File: config.mk
export PLATFORM = asap7
export DESIGN_NAME = merge2x1_rr
export DESIGN_NICKNAME = d
export VERILOG_FILES = /design/src/rtl/merge2x1_rr.sv
export SDC_FILE = /design/constraint.sdc
export NUM_CORES = 1
export LEC_CHECK = 0
export BUFFER_PORTS_ARGS = -buffer_cell BUFx2_ASAP7_75t_R
export CORE_AREA = 1.5 1.5 8.9 9.1
export CORNER = TC
export CTS_BUF_LIST = BUFx8_ASAP7_75t_R
export DETAILED_ROUTE_END_ITERATION = 10
export DIE_AREA = 0 0 10.4 10.6
export GPL_TIMING_DRIVEN = 0
export PLACE_DENSITY = 0.7
export SYNTH_ARGS = -nofsm -noshare
export SYNTH_HDL_FRONTEND = slang
export SYNTH_SLANG_ARGS = --single-unit
File: constraint.sdc
# times in ps, capacitances in fF
create_clock -name clk -period 262 [get_ports clk]
set_input_delay 65.5 -clock clk [delete_from_list [all_inputs] [get_ports clk]]
set_output_delay 65.5 -clock clk [all_outputs]
set_load 1 [all_outputs]
File: src/rtl/merge2x1_rr.sv
// Two-input valid/ready merge with round-robin, packet-locked arbitration.
// Output is a single registered stage; out_sel tags the source port of each beat.
module merge2x1_rr #(
    parameter int DATA_WIDTH = 16
) (
    input  logic                  clk,
    input  logic                  reset,
    input  logic                  in0_valid,
    output logic                  in0_ready,
    input  logic [DATA_WIDTH-1:0] in0_data,
    input  logic                  in0_last,
    input  logic                  in1_valid,
    output logic                  in1_ready,
    input  logic [DATA_WIDTH-1:0] in1_data,
    input  logic                  in1_last,
    output logic                  out_valid,
    input  logic                  out_ready,
    output logic [DATA_WIDTH-1:0] out_data,
    output logic                  out_sel,
    output logic                  out_last
);

    typedef enum logic [1:0] {IDLE, LOCK0, LOCK1} state_t;

    state_t                       state;
    logic                         rr_ptr;
    logic                         load_en;
    logic                         gnt_vld;
    logic                         gnt;
    logic                         acc;
    logic [1:0]                   vld;
    logic [1:0]                   lst;
    logic [1:0][DATA_WIDTH-1:0]   dat;

    assign vld = {in1_valid, in0_valid};
    assign lst = {in1_last, in0_last};
    assign dat = {in1_data, in0_data};

    always_comb begin
        load_en = !out_valid || out_ready;
        gnt_vld = 1'b0;
        gnt     = 1'b0;
        case (state)
            LOCK0: begin gnt_vld = 1'b1; gnt = 1'b0; end
            LOCK1: begin gnt_vld = 1'b1; gnt = 1'b1; end
            default: begin
                if (vld[0] && vld[1]) begin
                    gnt_vld = 1'b1;
                    gnt     = rr_ptr;
                end else if (vld[0]) begin
                    gnt_vld = 1'b1;
                    gnt     = 1'b0;
                end else if (vld[1]) begin
                    gnt_vld = 1'b1;
                    gnt     = 1'b1;
                end
            end
        endcase
        // A locked port that is not valid simply stalls; the other port never sneaks in.
        acc       = !reset && load_en && gnt_vld && vld[gnt];
        in0_ready = acc && !gnt;
        in1_ready = acc && gnt;
    end

    always_ff @(posedge clk) begin
        if (reset) begin
            state     <= IDLE;
            rr_ptr    <= 1'b0;
            out_valid <= 1'b0;
            out_data  <= '0;
            out_sel   <= 1'b0;
            out_last  <= 1'b0;
        end else begin
            if (load_en) begin
                out_valid <= acc;
                if (acc) begin
                    out_data <= dat[gnt];
                    out_sel  <= gnt;
                    out_last <= lst[gnt];
                end
            end
            if (acc) begin
                if (lst[gnt]) begin
                    state  <= IDLE;
                    rr_ptr <= ~gnt;
                end else begin
                    state  <= gnt ? LOCK1 : LOCK0;
                end
            end
        end
    end

endmodule
File: asap7_excerpts/config.mk
# Excerpt of asap7/config.mk
# The design's config.mk overrides what is set with ?=.
export DONT_USE_CELLS          = *x1p*_ASAP7* *xp*_ASAP7*
export DONT_USE_CELLS          += SDF* ICG*
export IO_PLACER_H             ?= M4
export IO_PLACER_V             ?= M5
export PLACE_DENSITY ?= 0.60
export MIN_ROUTING_LAYER       ?= M2
export MIN_CLK_ROUTING_LAYER   ?= M4
export MAX_ROUTING_LAYER       ?= M7
File: asap7_excerpts/tech.lef
# Excerpt of asap7/lef/asap7_tech_1x_201209.lef
LAYER M1
  TYPE ROUTING ;
  DIRECTION VERTICAL ;
  PITCH 0.036 ;
  WIDTH 0.018 ;
END M1
LAYER M2
  TYPE ROUTING ;
  DIRECTION HORIZONTAL ;
  WIDTH 0.018 ;
  PITCH 0.045 0.036 ;
END M2
LAYER M3
  TYPE ROUTING ;
  DIRECTION VERTICAL ;
  PITCH 0.036 ;
  WIDTH 0.018 ;
END M3
LAYER M4
  TYPE ROUTING ;
  DIRECTION HORIZONTAL ;
  PITCH 0.048 ;
  WIDTH 0.024 ;
END M4
LAYER M5
  TYPE ROUTING ;
  DIRECTION VERTICAL ;
  PITCH 0.048 ;
  WIDTH 0.024 ;
END M5
LAYER M6
  TYPE ROUTING ;
  DIRECTION HORIZONTAL ;
  PITCH 0.064 ;
  WIDTH 0.032 ;
END M6
LAYER M7
  TYPE ROUTING ;
  DIRECTION VERTICAL ;
  PITCH 0.064 ;
  WIDTH 0.032 ;
  TYPE ROUTING ;
  DIRECTION VERTICAL ;
END M7
# Excerpt of asap7/lef/asap7sc7p5t_28_R_1x_220121a.lef
SITE asap7sc7p5t
  CLASS CORE ;
  SIZE 0.054 BY 0.270 ;
END asap7sc7p5t
File: asap7_excerpts/setRC.tcl
# Excerpt of asap7/setRC.tcl
# kohm/um and fF/um, for estimates until the routed wires are extracted.
set_layer_rc -layer M2 -resistance 4.62311E-02 -capacitance 1.84542E-01
set_layer_rc -layer M3 -resistance 3.63251E-02 -capacitance 1.53955E-01
set_layer_rc -layer M4 -resistance 2.03083E-02 -capacitance 1.89434E-01
set_layer_rc -layer M5 -resistance 1.93005E-02 -capacitance 1.71593E-01
set_layer_rc -layer M6 -resistance 1.18619E-02 -capacitance 1.76146E-01
set_layer_rc -layer M7 -resistance 1.25311E-02 -capacitance 1.47030E-01
set_wire_rc -signal -resistance 3.23151E-02 -capacitance 1.73323E-01
set_wire_rc -clock -resistance 5.13971E-02 -capacitance 1.44549E-01
File: asap7_excerpts/cells.lib
/* Excerpt of the cell library that the flow read, with its values unchanged. It holds, for a
   selection of cell families, the type with the most instances after synthesis of the first run. It
   also covers part of the worst setup path after synthesis of the first run. Some of that path's
   arcs have their delay table, with only the index points near the path's slews and loads. The
   other tables are samples, cut to their first index points. Units and nominal conditions, the same
   in each file, are given once. Other cells, attributes and tables are omitted. */
/* asap7/lib/NLDM/asap7sc7p5t_AO_RVT_TT_nldm_211120.lib.gz */
library (asap7sc7p5t_AO_RVT_TT_nldm_211120) {
  delay_model : table_lookup;
  capacitive_load_unit (1,ff);
  leakage_power_unit : "1pW";
  time_unit : "1ps";
  voltage_unit : "1V";
  nom_temperature : 25;
  nom_voltage : 0.7;
  operating_conditions (PVT_0P7V_25C) {
    process : 1;
    temperature : 25;
    voltage : 0.7;
  }
  lu_table_template (delay_template_7x7_x1) {
    variable_1 : input_net_transition;
    variable_2 : total_output_net_capacitance;
  }
  cell (AO21x1_ASAP7_75t_R) {
    area : 0.08748;
    leakage_power () {
      value : 121.333;
    }
    pin (Y) {
      direction : output;
      function : "(A1 * A2) + (B)";
      max_capacitance : 46.08;
      timing () {
        related_pin : "A2";
        timing_sense : positive_unate;
        timing_type : combinational;
        cell_fall (delay_template_7x7_x1) {
          index_1 ("5, 10, 20");
          index_2 ("2.88, 5.76");
          values ( \
            "27.1458, 36.7926", \
            "28.467, 38.1198", \
            "31.5679, 41.2373" \
          );
        }
      }
    }
    pin (A1) {
      direction : input;
      capacitance : 0.556025;
    }
    pin (A2) {
      direction : input;
      capacitance : 0.57002;
    }
    pin (B) {
      direction : input;
      capacitance : 0.570737;
    }
  }
}
/* asap7/lib/NLDM/asap7sc7p5t_INVBUF_RVT_TT_nldm_220122.lib.gz */
library (asap7sc7p5t_INVBUF_RVT_TT_nldm_211120) {
  lu_table_template (delay_template_7x7_x1) {
    variable_1 : input_net_transition;
    variable_2 : total_output_net_capacitance;
  }
  cell (BUFx2_ASAP7_75t_R) {
    area : 0.0729;
    leakage_power () {
      value : 136.426;
    }
    pin (Y) {
      direction : output;
      function : "A";
      max_capacitance : 92.16;
      timing () {
        related_pin : "A";
        timing_sense : positive_unate;
        timing_type : combinational;
        cell_fall (delay_template_7x7_x1) {
          index_1 ("10, 20, 40");
          index_2 ("2.88, 5.76, 11.52");
          values ( \
            "23.2247, 28.4881, 38.1668", \
            "26.8191, 32.0155, 41.7962", \
            "33.4216, 38.7057, 48.4234" \
          );
        }
      }
    }
    pin (A) {
      direction : input;
      capacitance : 0.534279;
    }
  }
  cell (INVx1_ASAP7_75t_R) {
    area : 0.04374;
    leakage_power () {
      value : 51.1588;
    }
    pin (Y) {
      direction : output;
      function : "!A";
      max_capacitance : 46.08;
    }
    pin (A) {
      direction : input;
      capacitance : 0.619928;
    }
  }
}
/* asap7/lib/NLDM/asap7sc7p5t_OA_RVT_TT_nldm_211120.lib.gz */
library (asap7sc7p5t_OA_RVT_TT_nldm_211120) {
  cell (OA21x2_ASAP7_75t_R) {
    area : 0.10206;
    leakage_power () {
      value : 177.822;
    }
    pin (Y) {
      direction : output;
      function : "(A1 * B) + (A2 * B)";
      max_capacitance : 92.16;
    }
    pin (A1) {
      direction : input;
      capacitance : 0.554684;
    }
    pin (A2) {
      direction : input;
      capacitance : 0.584891;
    }
    pin (B) {
      direction : input;
      capacitance : 0.572654;
    }
  }
}
/* asap7/lib/NLDM/asap7sc7p5t_SEQ_RVT_TT_nldm_220123.lib */
library (asap7sc7p5t_SEQ_RVT_TT_nldm_220123) {
  power_lut_template (passive_power_template_7x1) {
    variable_1 : input_transition_time;
  }
  cell (DFFHQNx1_ASAP7_75t_R) {
    area : 0.2916;
    leakage_power () {
      value : 229.737;
    }
    pin (QN) {
      direction : output;
      function : "IQN";
      max_capacitance : 46.08;
    }
    pin (CLK) {
      direction : input;
      capacitance : 0.474736;
      internal_power () {
        when : "(!D * !QN)";
        fall_power (passive_power_template_7x1) {
          index_1 ("5, 10");
          values ( \
            "0.573837, 0.570405" \
          );
        }
      }
    }
    pin (D) {
      direction : input;
      capacitance : 0.558822;
    }
    ff (IQN,IQNN) {
      clocked_on : "CLK";
      next_state : "!D";
    }
  }
}
/* asap7/lib/NLDM/asap7sc7p5t_SIMPLE_RVT_TT_nldm_211120.lib.gz */
library (asap7sc7p5t_SIMPLE_RVT_TT_nldm_211120) {
  lu_table_template (delay_template_7x7_x1) {
    variable_1 : input_net_transition;
    variable_2 : total_output_net_capacitance;
  }
  cell (AND3x1_ASAP7_75t_R) {
    area : 0.08748;
    pin (Y) {
      direction : output;
      function : "(A * B * C)";
      max_capacitance : 46.08;
      timing () {
        related_pin : "C";
        timing_sense : positive_unate;
        timing_type : combinational;
        cell_rise (delay_template_7x7_x1) {
          index_1 ("20, 40, 80");
          index_2 ("0.72, 1.44");
          values ( \
            "26.0358, 29.7683", \
            "28.9377, 32.7618", \
            "33.3822, 37.2865" \
          );
        }
      }
    }
    pin (A) {
      direction : input;
      capacitance : 0.589755;
    }
    pin (B) {
      direction : input;
      capacitance : 0.553015;
    }
    pin (C) {
      direction : input;
      capacitance : 0.55229;
    }
  }
  cell (NAND2x1_ASAP7_75t_R) {
    area : 0.08748;
    pin (Y) {
      direction : output;
      function : "(!A) + (!B)";
      max_capacitance : 46.08;
      timing () {
        related_pin : "B";
        timing_sense : negative_unate;
        timing_type : combinational;
        cell_fall (delay_template_7x7_x1) {
          index_1 ("10, 20, 40");
          index_2 ("0.72, 1.44, 2.88, 5.76");
          values ( \
            "8.14373, 10.2745, 14.4145, 22.6994", \
            "10.2158, 13.1088, 17.7457, 25.9856", \
            "12.9037, 16.8992, 23.1671, 32.7547" \
          );
        }
      }
    }
    pin (A) {
      direction : input;
      capacitance : 0.990183;
    }
    pin (B) {
      direction : input;
      capacitance : 0.990331;
    }
  }
}
== Use of the excerpt's cells after synthesis of the first run ==
{| class="wikitable"
|+ Instances and area
! cell type !! number !! total area (um2)
|-
| INVx1 || 25 || 1.094
|-
| DFFHQNx1 || 22 || 6.415
|-
| AO21x1 || 20 || 1.750
|-
| OA21x2 || 19 || 1.939
|-
| BUFx2 || 8 || 0.583
|-
| AND3x1 || 3 || 0.262
|-
| NAND2x1 || 2 || 0.175
|-
| types not in the excerpt (14) || 54 || 6.371
|-
| all cells || 153 || 18.590
|}

== Cell delays on the worst setup path before layout of the first run ==
OpenSTA, ideal clock, no wires.

* Kind: in2out
* Arrival at the input port: 65.5 ps

{| class="wikitable"
|+ Arcs
! cell type !! pins !! transitions !! input slew (ps) !! fanout !! output load (fF) !! cell delay (ps)
|-
| BUFx3 || A->Y || rise->rise || 0.0 || 8 || 5.90 || 20.4
|-
| NAND2x1 || B->Y || rise->fall || 21.4 || 2 || 1.59 || 13.9
|-
| AO21x1 || A2->Y || fall->fall || 17.3 || 10 || 4.38 || 35.8
|-
| BUFx2 || A->Y || fall->fall || 33.4 || 10 || 4.67 || 34.5
|-
| NAND2x1 || A->Y || fall->rise || 20.6 || 3 || 1.44 || 18.9
|-
| AND3x1 || C->Y || rise->rise || 21.4 || 1 || 1.00 || 27.7
|}

* Arrival: 216.7 ps
* Data required time: 196.5 ps
* Path slack: -20.2 ps

==> results by group, run 1 <==
Route
  • Starting DRC count in detailed routing: 75
  • Routed WL per cell: 1.84 um
  • DR DRC count: 0
  • Vias per Instance: 6.21
  • Routed WL: 529 um
  • Drt first pass iters: 4
  • Antenna Nets Post-Route: 0
  • Via count: 1783

STA
  • Final setup fails: 2
  • Worst slew pin tran: 59.0 ps
  • Final period util: 115%
  • PnR worst setup slack: -39.3 ps
  • Slew HR: 81.6%
  • WHS: 49.2 ps
  • RSZ-0062 raised after global routing: true
  • Min cycle time layout: 301 ps
  • Final Max Tran Viols: 0
  • F_max: 3.32 GHz
  • Clock Skews: 1.85 ps
  • Final Hold Fails: 0

Hold path
  • Hold Path Class: in2reg
  • Worst Hold Path Cells: 3
  • Hold Crit Endpoint: state[1]
  • Worst hold start: in1_last

Synthesis
  • Synth Instances: 153
  • Adder-cell share of the synthesized area: 0%
  • XOR/XNOR Fraction of Synth Area: 0%
  • Sequential element share of the synthesized area: 34.5%
  • Post-synthesis simple-gate area fraction: 5.02%
  • Distinct cells, synth: 21
  • Synth Warn #: 1
  • Compound-cell area share of the yosys netlist: 48.5%
  • Avg Cell Area, Syn: 0.122 um2
  • Main combinational cell family by area after synthesis: compound AO/OA/AOI/OAI gates
  • Post-synthesis register bit count: 22
  • Mapped cell area: 18.6 um2
  • Synthesized Nets: 192

Cells and area
  • Commonest non-fill, non-tap cell in the layout: BUFx2
  • Ant diodes: 0
  • Reg area: 6.42 um2
  • Cell Count, Final, Fillers Out: 287
  • Most frequent cells in the layout: BUFx2 (61), INVx1 (24), DFFHQNx1 (22)
  • Layout cell share with drive strength beyond 1: 61.4%
  • P&R area growth vs syn: 48.2%
  • Nets@finish: 273
  • Fillers: 299
  • Footprint of the multi-input gates: 10.3 um2
  • Post-layout util: 51.4%

Floorplanning
  • Chip width: 10.4 um
  • Full die area: 110 um2
  • Placeable Area: 53.5 um2
  • Effective utilization at floorplan: 34.7%
  • Die H: 10.6 um
  • # IOs: 60
  • Rows: 27

Run status
  • Violated checks: negative setup slack
  • Status: complete, but fails checks

Clock tree
  • Hold-fix buffers, CTS: 0
  • Clk sinks: 22
  • Root Driver: BUFx8
  • Clock Latency Late Sink: 45 ps
  • Clk pin slew, worst setup/hold paths: 16 ps
  • CTS tree: done
  • Total CTS buffers: 3
  • Clk buf depth: 2
  • H-tree levels: 1

Setup path
  • Critical path class: reg2out
  • Worst r2r src: state[1]
  • Reg2Reg Depth: 8
  • Crit path required time: 197 ps
  • WP data arrival: 236 ps
  • R2R Path End: out_data[1]
  • Startpoint types: flop
  • Worst R2R Setup Slack: 6 ps
  • CP max FO: 3
  • Setup crit end kind: output pin

Power
  • Pleak: 24.7 nW
  • Power, Total: 0.314 mW
  • PD cells: 11400 nW/um2
  • Worst vdd ir: 0.00280 V

Global route
  • Total track usage: 5.55%
  • Largest net degree at the start of global routing: 18
  • Vias in the first global route: 1686
  • Grt total ovfl: 0
  • First-pass GRT wire length: 795 um

Job
  • Max_cap viols: 0

Place
  • IO Port Bufs: 58
  • Placer Congestion: 0.502
  • Placed instance count: 265
  • Pre-CTS WS: -46.7 ps
  • Hpwl dp: 386 um
## registers in the layout, summed over array words and instances (netlist names)
register	cells
out_data	16
out_last	1
out_sel	1
out_valid	1
rr_ptr	1
state	2
## power breakdown
group | total (mW) | internal, mW | switching, mW | leakage [nW]
Sequential | 0.117 | 0.113 | 0.00376 | 4.96
Combinational | 0.113 | 0.0659 | 0.0469 | 18.8
Clock | 0.0839 | 0.0518 | 0.0321 | 0.955
## cell families (layout without fill, tap and decap cells)
kind of cell           after synthesis  after routing
buffers and inverters               39            119
AO/OA/AOI/OAI                       82             82
flip-flops                          22             22
AND/OR/NAND/NOR                     10             10
## cell usage after synthesis (all sizes together)
library cell	number	area share, %
AND2	1	0.47
AND3	3	1.4
AO21	20	9.4
AO221	1	0.78
AO31	1	1.3
AO32	19	12
AOI21	2	1.3
AOI211	1	0.94
BUF	13	5.8
DFFHQN	22	35
INV	26	6.2
NAND2	3	1.7
NOR2	2	0.94
OA21	19	10
OA211	18	11
OA31	1	1.2
OR2	1	0.47
## layout make-up
class	count	share of cell area, %
Timing Repair Buffer	77	22.1
Inverter	26	4.24
Multi-Input combinational cell	92	37.3
Sequential cell	22	23.3
Clock buffer	4	2.54
Buffer	12	4.87
Tap cell	54	5.72
## layer usage
metal | vias up | part of all wire [%] | routed length (um) | global-route usage, %
M5 | 0 | 6.0 | 32 | 2.24
M2 | 905 | 42 | 224 | 12.8
M4 | 32 | 9.6 | 51 | 2.13
M3 | 121 | 42 | 221 | 10.0
M7 | - | 0 | 0 | 0
M6 | 0 | 0 | 0 | 0
M1 | 725 | - | - | -
## what timing repair did
action,CTS,global route
setup buffers,13,4
endpoints found under the setup margin,12,13
resized for setup,10,7
cloned,0,2
pin swaps,3,0
## how the worst max path moves through the flow
stage | cells after the start | start | slack, ps | endpoint
2_1_floorplan | 5 | state[1] | -0.3 | in0_ready
3_3_place_gp | 6 | in1_valid | -46 | in0_ready
3_5_place_dp | 6 | in1_valid | -47 | in0_ready
4_1_cts | 6 | state[1] | -39 | in1_ready
5_1_grt | 6 | state[1] | -46 | in1_ready
6_report | 6 | state[1] | -39 | in1_ready
## critical path: stages, from the launching register on
cell and delay, ps:
DFFHQNx1 60, BUFx6f 25, NOR2x2 8, AOI211x1 25, BUFx3 30, AND3x4 24, BUFx6f 17
## per-stage QoR
| stage | setup TNS [ps] | area, um2 |
|---|---|---|
| detailed placement | -371 | 24.6 |
| finish | -74.1 | 27.5 |
| global placement | -333 | 24.6 |
| floorplan | -0.338 | 18.8 |
| global route | -93.9 | 27.5 |
| CTS | -74.5 | 26.8 |
Power figures use the tool's default switching activity.
==> run 2, diff against run 1 <==
--- a/config.mk
+++ b/config.mk
@@ -6,13 +6,13 @@
 export NUM_CORES = 1
 export LEC_CHECK = 0
 export BUFFER_PORTS_ARGS = -buffer_cell BUFx2_ASAP7_75t_R
-export CORE_AREA = 1.5 1.5 8.9 9.1
+export CORE_AREA = 1.5 1.5 9.2 9.4
 export CORNER = TC
 export CTS_BUF_LIST = BUFx8_ASAP7_75t_R
 export DETAILED_ROUTE_END_ITERATION = 10
-export DIE_AREA = 0 0 10.4 10.6
+export DIE_AREA = 0 0 10.7 10.9
 export GPL_TIMING_DRIVEN = 0
-export PLACE_DENSITY = 0.7
+export PLACE_DENSITY = 0.66
 export SYNTH_ARGS = -nofsm -noshare
 export SYNTH_HDL_FRONTEND = slang
 export SYNTH_SLANG_ARGS = --single-unit
==> run 2 against run 1 <==
The flow still finishes with violations (negative setup slack); sequential power about the same; register-to-register slack got worse by 3 ps; maximum frequency down 0.28%; hold slack got worse by 0.21 ps; worst setup slack got worse by 0.86 ps; non-clock buffer count fell by 5; critical path depth unchanged; die area grew 5.8%; global-route usage decreased by 0.10 points; final area is 2.5% lower; sequential cell count unchanged; combinational power decreased by 4%; critical path type unchanged.
==> results by group, run 2 (synthesis gave the netlist of run 1 again) <==
Run status
  • Status: complete, but fails checks
  • Violated checks: negative setup slack

Cells and area
  • Post-layout util: 46.3% (-5.1 points)
  • Final Cell Area: 26.8 um2 (-2.5%)
  • Most flops, register: out_data
  • Layout cell share with drive strength beyond 1: 60.4% (-1.0 points)
  • Fillers: 335 (+12%)
  • Ant diodes: 0 (unchanged)
  • Cell Count, Final, Fillers Out: 283 (-1.4%)
  • Commonest non-fill, non-tap cell in the layout: BUFx2
  • Most frequent cells in the layout: BUFx2 (61), INVx1 (24), DFFHQNx1 (22)
  • Top Registers: out_data (16), state (2)
  • Nets@finish: 268 (-1.8%)
  • P&R area growth vs syn: 44.4%
  • Largest register FFs: 16 (unchanged)

Floorplanning
  • Effective utilization at floorplan: 32.1% (-2.7 points)
  • Die H: 10.9 um (+2.8%)
  • Full die area: 117 um2 (+5.8%)
  • # IOs: 60 (unchanged)
  • Chip width: 10.7 um (+2.9%)
  • Rows: 28 (+3.7%)
  • Placeable Area: 58.0 um2 (+8.3%)

Route
  • Routed WL: 531 um (+0.38%)
  • Starting DRC count in detailed routing: 66 (-12%)
  • M4 wire length: 58 um (+14%)
  • M3 routed WL: 215 um (-2.7%)
  • Routed WL per cell: 1.88 um (+1.8%)
  • Via count: 1770 (-0.73%)
  • Vias per Instance: 6.25 (+0.67%)
  • Antenna Nets Post-Route: 0 (unchanged)
  • Wire length on M2: 224 um (unchanged)
  • Drt first pass iters: 3 (-1)
  • DR DRC count: 0 (unchanged)

Place
  • Pre-CTS WS: -46.4 ps (+0.245 ps)
  • Hpwl dp: 395 um (+2.5%)
  • IO Port Bufs: 58 (unchanged)
  • Placer Congestion: 0.504 (+0.40%)
  • Placed instance count: 267 (+0.75%)
  • Placed instance area: 24.7 um2 (+0.24%)

Setup path
  • Critical path class: reg2out
  • Cell family with most CP delay: buffers and inverters
  • Setup crit end kind: output pin
  • Crit path required time: 197 ps (about the same)
  • Startpoint types: flop
  • Worst path max stage delay: 61 ps (about the same)
  • Most used cell, CP: BUFx6f
  • CP max FO: 3 (unchanged)
  • WP data arrival: 237 ps (about the same)
  • Crit path buffers/inverters: 3 (unchanged)
  • Worst-path cell chain: BUFx6f -> NOR2x2 -> AOI211x1 -> BUFx3 -> AND3x4 -> BUFx6f
  • Max stage delay cell, worst path: DFFHQNx1

STA
  • Final Hold Fails: 0 (unchanged)
  • Final Max Tran Viols: 0 (unchanged)
  • Final setup fails: 2 (unchanged)
  • Final period util: 115% (+0.33 points)
  • Worst slew pin tran: 57.5 ps (-1.46 ps)
  • Clock Skews: 1.98 ps (+0.128 ps)
  • RSZ-0062 raised after global routing: true
  • F_max: 3.31 GHz (-0.28%)
  • WHS: 49.0 ps (-0.211 ps)
  • PnR worst setup slack: -40.2 ps (-0.858 ps)
  • Slew HR: 82.0% (+0.46 points)
  • Min cycle time layout: 302 ps (+0.858 ps)

Job
  • Max_cap viols: 0 (unchanged)

Power
  • PD cells: 11000 nW/um2 (-3.3%)
  • Pleak: 23.6 nW (-4.7%)
  • Worst vdd ir: 0.00248 V (-11%)

Global route
  • Grt total ovfl: 0 (unchanged)
  • Vias in the first global route: 1717 (+1.8%)
  • Largest net degree at the start of global routing: 18 (unchanged)
  • First-pass GRT wire length: 819 um (+3.0%)
  • Total track usage: 5.45% (-0.10 points)

Clock tree
  • Clk buf depth: 2 (unchanged)
  • CTS tree: done
  • Clock Latency Late Sink: 45 ps (about the same)
  • Clk sinks: 22 (unchanged)
  • H-tree levels: 1 (unchanged)
  • Total CTS buffers: 3 (unchanged)
  • Clk pin slew, worst setup/hold paths: 16 ps (about the same)
  • Root Driver: BUFx8

Hold path
  • Hold Path Class: in2reg
==> run 2: changes by cell type in the layout (fill, tap and decap cells not counted), sizes merged <==
cell	before	now
BUF	93	87
==> run 2: final cells by class <==
| type | count | area, um2 | area share, % |
|---|---|---|---|
| timing repair buffer | 72 | 5.60 | 20.9 |
| buffer | 12 | 1.24 | 4.62 |
| tap | 56 | 1.63 | 6.08 |
| sequential | 22 | 6.42 | 23.9 |
| clock buffer | 3 | 0.525 | 1.96 |
| multi-input combinational | 92 | 10.3 | 38.2 |
| inverter | 26 | 1.17 | 4.35 |
==> run 2: path summary, 6_finish.rpt <==
check | startpoint | to | slack (ps) | cells after the start
min | in1_last | state[1] | 49 | 3
min reg2reg | out_sel | out_sel | 72 | 2
max | state[1] | in1_ready | -40 | 6
max reg2reg | state[1] | out_data[13] | 4 | 8
==> run 2: metrics by stage <==
| stage | power, mW | setup TNS, ps |
|---|---|---|
| 2_1_floorplan | 0.190 | -0.338 |
| 3_3_place_gp | 0.218 | -361 |
| 3_5_place_dp | 0.218 | -350 |
| 4_1_cts | 0.295 | -70.9 |
| 5_1_grt | 0.305 | -110 |
| 6_report | 0.296 | -74.2 |
==> run 2: where the power goes <==
| group | total (mW) | leakage (nW) | internal (mW) | switching, mW |
|---|---|---|---|---|
| combinational | 0.109 | 17.9 | 0.0627 | 0.0463 |
| clock | 0.0698 | 0.716 | 0.0391 | 0.0306 |
| sequential | 0.117 | 4.96 | 0.113 | 0.00378 |
| total | 0.296 | 23.6 | 0.215 | 0.0807 |
==> run 2: what timing repair did <==
| action | in CTS | in global routing |
|---|---|---|
| setup buffers | 12 | 2 |
| gates resized for setup | 9 | 4 |
| endpoints found under the setup margin | 12 | 2 |
| hold buffers | 0 | 0 |
| pin swaps | 3 | 8 |
==> run 2: layer usage <==
metal	share of wire [%]	track usage, %	vias up
M7	0	0	-
M4	11	2.15	32
M6	0	0	0
M3	40	9.21	119
M1	-	-	714
M5	6.0	2.55	0
M2	42	13.0	905
==> run 2: worst register-to-register path: cells and delay by family, from the launching register on <==
kind                   cells  stage delay (ps)
buffers and inverters      4              101
DFF                        1               61
AOI/OAI and AO/OA          2               53
and+or+nand+nor            2               32
==> run 3, diff against run 2 <==
--- a/config.mk
+++ b/config.mk
@@ -12,7 +12,7 @@
 export DETAILED_ROUTE_END_ITERATION = 10
 export DIE_AREA = 0 0 10.7 10.9
 export GPL_TIMING_DRIVEN = 0
-export PLACE_DENSITY = 0.66
+export PLACE_DENSITY = 0.59
 export SYNTH_ARGS = -nofsm -noshare
 export SYNTH_HDL_FRONTEND = slang
 export SYNTH_SLANG_ARGS = --single-unit
==> constraint.sdc (replaced) <==
# times in ps, capacitances in fF
create_clock -name clk -period 285 [get_ports clk]
set_input_delay 28.5 -clock clk [delete_from_list [all_inputs] [get_ports clk]]
set_output_delay 28.5 -clock clk [all_outputs]
set_load 1 [all_outputs]
==> run 3 against run 2 <==
Combinational power down 14%; the flow now finishes without violations; wire length down 1.5%; via count shrank 0.17%; critical endpoint unchanged.
==> results by group, run 3 (synthesis gave the netlist of run 1 again) <==
Route
  • Drt first pass iters: 2 (-1)
  • Routed WL: 523 um (-1.5%)
  • Via count: 1767 (-0.17%)
  • Starting DRC count in detailed routing: 40 (-39%)
  • Vias per Instance: 6.36 (+1.6%)
  • DR DRC count: 0 (unchanged)
  • Antenna Nets Post-Route: 0 (unchanged)
  • Routed WL per cell: 1.88 um (+0.26%)

Setup path
  • Startpoint types: flop
  • CP max FO: 10 (+7)
  • Crit path required time: 257 ps (+60 ps)
  • WP data arrival: 250 ps (+13 ps)
  • Critical path class: reg2out
  • Setup crit end kind: output pin

Cells and area
  • Fillers: 301 (-10%)
  • Post-layout util: 44.6% (-1.7 points)
  • Final Cell Area: 25.8 um2 (-3.7%)
  • Cell Count, Final, Fillers Out: 278 (-1.8%)
  • Largest register FFs: 16 (unchanged)
  • Commonest non-fill, non-tap cell in the layout: BUFx2
  • Most frequent cells in the layout: BUFx2 (64), INVx1 (24), DFFHQNx1 (22)
  • Layout cell share with drive strength beyond 1: 57.7% (-2.7 points)
  • Top Registers: out_data (16), state (2)
  • Ant diodes: 0 (unchanged)
  • P&R area growth vs syn: 39.0%
  • Nets@finish: 263 (-1.9%)
  • Most flops, register: out_data

Global route
  • Largest net degree at the start of global routing: 12 (-6)
  • Vias in the first global route: 1700 (-0.99%)
  • Grt total ovfl: 0 (unchanged)
  • First-pass GRT wire length: 796 um (-2.8%)
  • Total track usage: 5.30% (-0.15 points)

Run status
  • Status: completed

Power
  • Worst vdd ir: 0.00359 V (+45%)
  • PD cells: 10300 nW/um2 (-6.8%)
  • Power, Total: 0.265 mW (-10%)
  • Pleak: 21.8 nW (-7.5%)

STA
  • Final Max Tran Viols: 0 (unchanged)
  • Final setup TNS: 0 ps (+74.2 ps)
  • Clock Skews: 1.15 ps (-0.827 ps)
  • Final Hold Fails: 0 (unchanged)
  • Final period util: 97.6%
  • Min cycle time layout: 278 ps
  • WHS: 13.3 ps (-35.7 ps)
  • Final setup fails: 0 (-2)
  • RSZ-0062 raised after global routing: false
  • F_max: 3.60 GHz
  • Worst slew pin tran: 51.8 ps (-5.73 ps)
  • Slew HR: 83.8% (+1.8 points)
  • PnR worst setup slack: 6.91 ps (+47.1 ps)

Hold path
  • Hold Path Class: in2reg

Place
  • Pre-CTS WS: 4.20 ps (+50.6 ps)
  • IO Port Bufs: 58 (unchanged)
  • Placed instance area: 24.5 um2 (-1.0%)
  • Placed instance count: 267 (unchanged)
  • Placer Congestion: 0.497 (-1.5%)
  • Hpwl dp: 392 um (-0.81%)

Clock tree
  • Clk sinks: 22 (unchanged)
  • Root Driver: BUFx8
  • Clk buf depth: 2 (unchanged)
  • Total CTS buffers: 3 (unchanged)
  • Clock Latency Late Sink: 45 ps (about the same)
  • CTS tree: done
  • Clk pin slew, worst setup/hold paths: 15 ps (about the same)
  • H-tree levels: 1 (unchanged)
  • Hold-fix buffers, CTS: 0 (unchanged)

Floorplanning
  • Rows: 28 (unchanged)
  • # IOs: 60 (unchanged)
  • Die H: 10.9 um (unchanged)
  • Full die area: 117 um2 (unchanged)
  • Placeable Area: 58.0 um2 (unchanged)
  • Effective utilization at floorplan: 32.1% (unchanged)
  • Chip width: 10.7 um (unchanged)

Job
  • Max_cap viols: 0 (unchanged)
==> run 3: cell count changes in the layout (fill, tap and decap cells not counted), sizes merged <==
cell  change
BUF       -5
==> run 3: area by class of cell <==
class	instances	area [um2]	area share [%]
plain buffers	13	1.12	4.35
multi-input cells	92	9.97	38.6
repair buffers	66	5.00	19.4
flip-flops and latches	22	6.42	24.8
inverters	26	1.17	4.51
clock buffers	3	0.525	2.03
well taps	56	1.63	6.32
==> run 3: where the power goes <==
group | switching [mW] | internal (mW) | leakage, nW | total, mW
clock | 0.0277 | 0.0360 | 0.716 | 0.0637
combinational | 0.0410 | 0.0529 | 16.1 | 0.0939
sequential | 0.00340 | 0.104 | 4.96 | 0.108
==> run 3: path summary, 6_finish.rpt <==
check | start | to | slack [ps] | depth (start not counted)
max | state[1] | in1_ready | 7 | 6
min | in1_last | state[1] | 13 | 3
min reg2reg | out_sel | out_sel | 73 | 2
max reg2reg | state[1] | out_data[1] | 8 | 8
==> run 3: worst max-delay path: stages, from the launching register on <==
cell and delay (ps):
DFFHQNx1 61, BUFx6f 27, NOR2x1 14, AOI211x1 25, BUFx6f 25, AND3x2 31, BUFx3 20
==> run 3: repair_timing <==
action	4_1_cts	5_1_grt
resized for setup	3	3
endpoints found under the setup margin	2	2
setup buffers	5	3
pin swaps	0	0
cloned	0	0
==> run 3: metal layers <==
layer / part of all wire, % / wire length [um] / global-route usage, % / vias up
M6: 0 / 0 / 0 / 0
M1: - / - / - / 704
M5: 5.4 / 28 / 1.96 / 0
M7: 0 / 0 / 0 / -
M2: 37 / 196 / 10.9 / 919
M3: 45 / 233 / 9.83 / 116
M4: 12 / 63 / 3.35 / 28
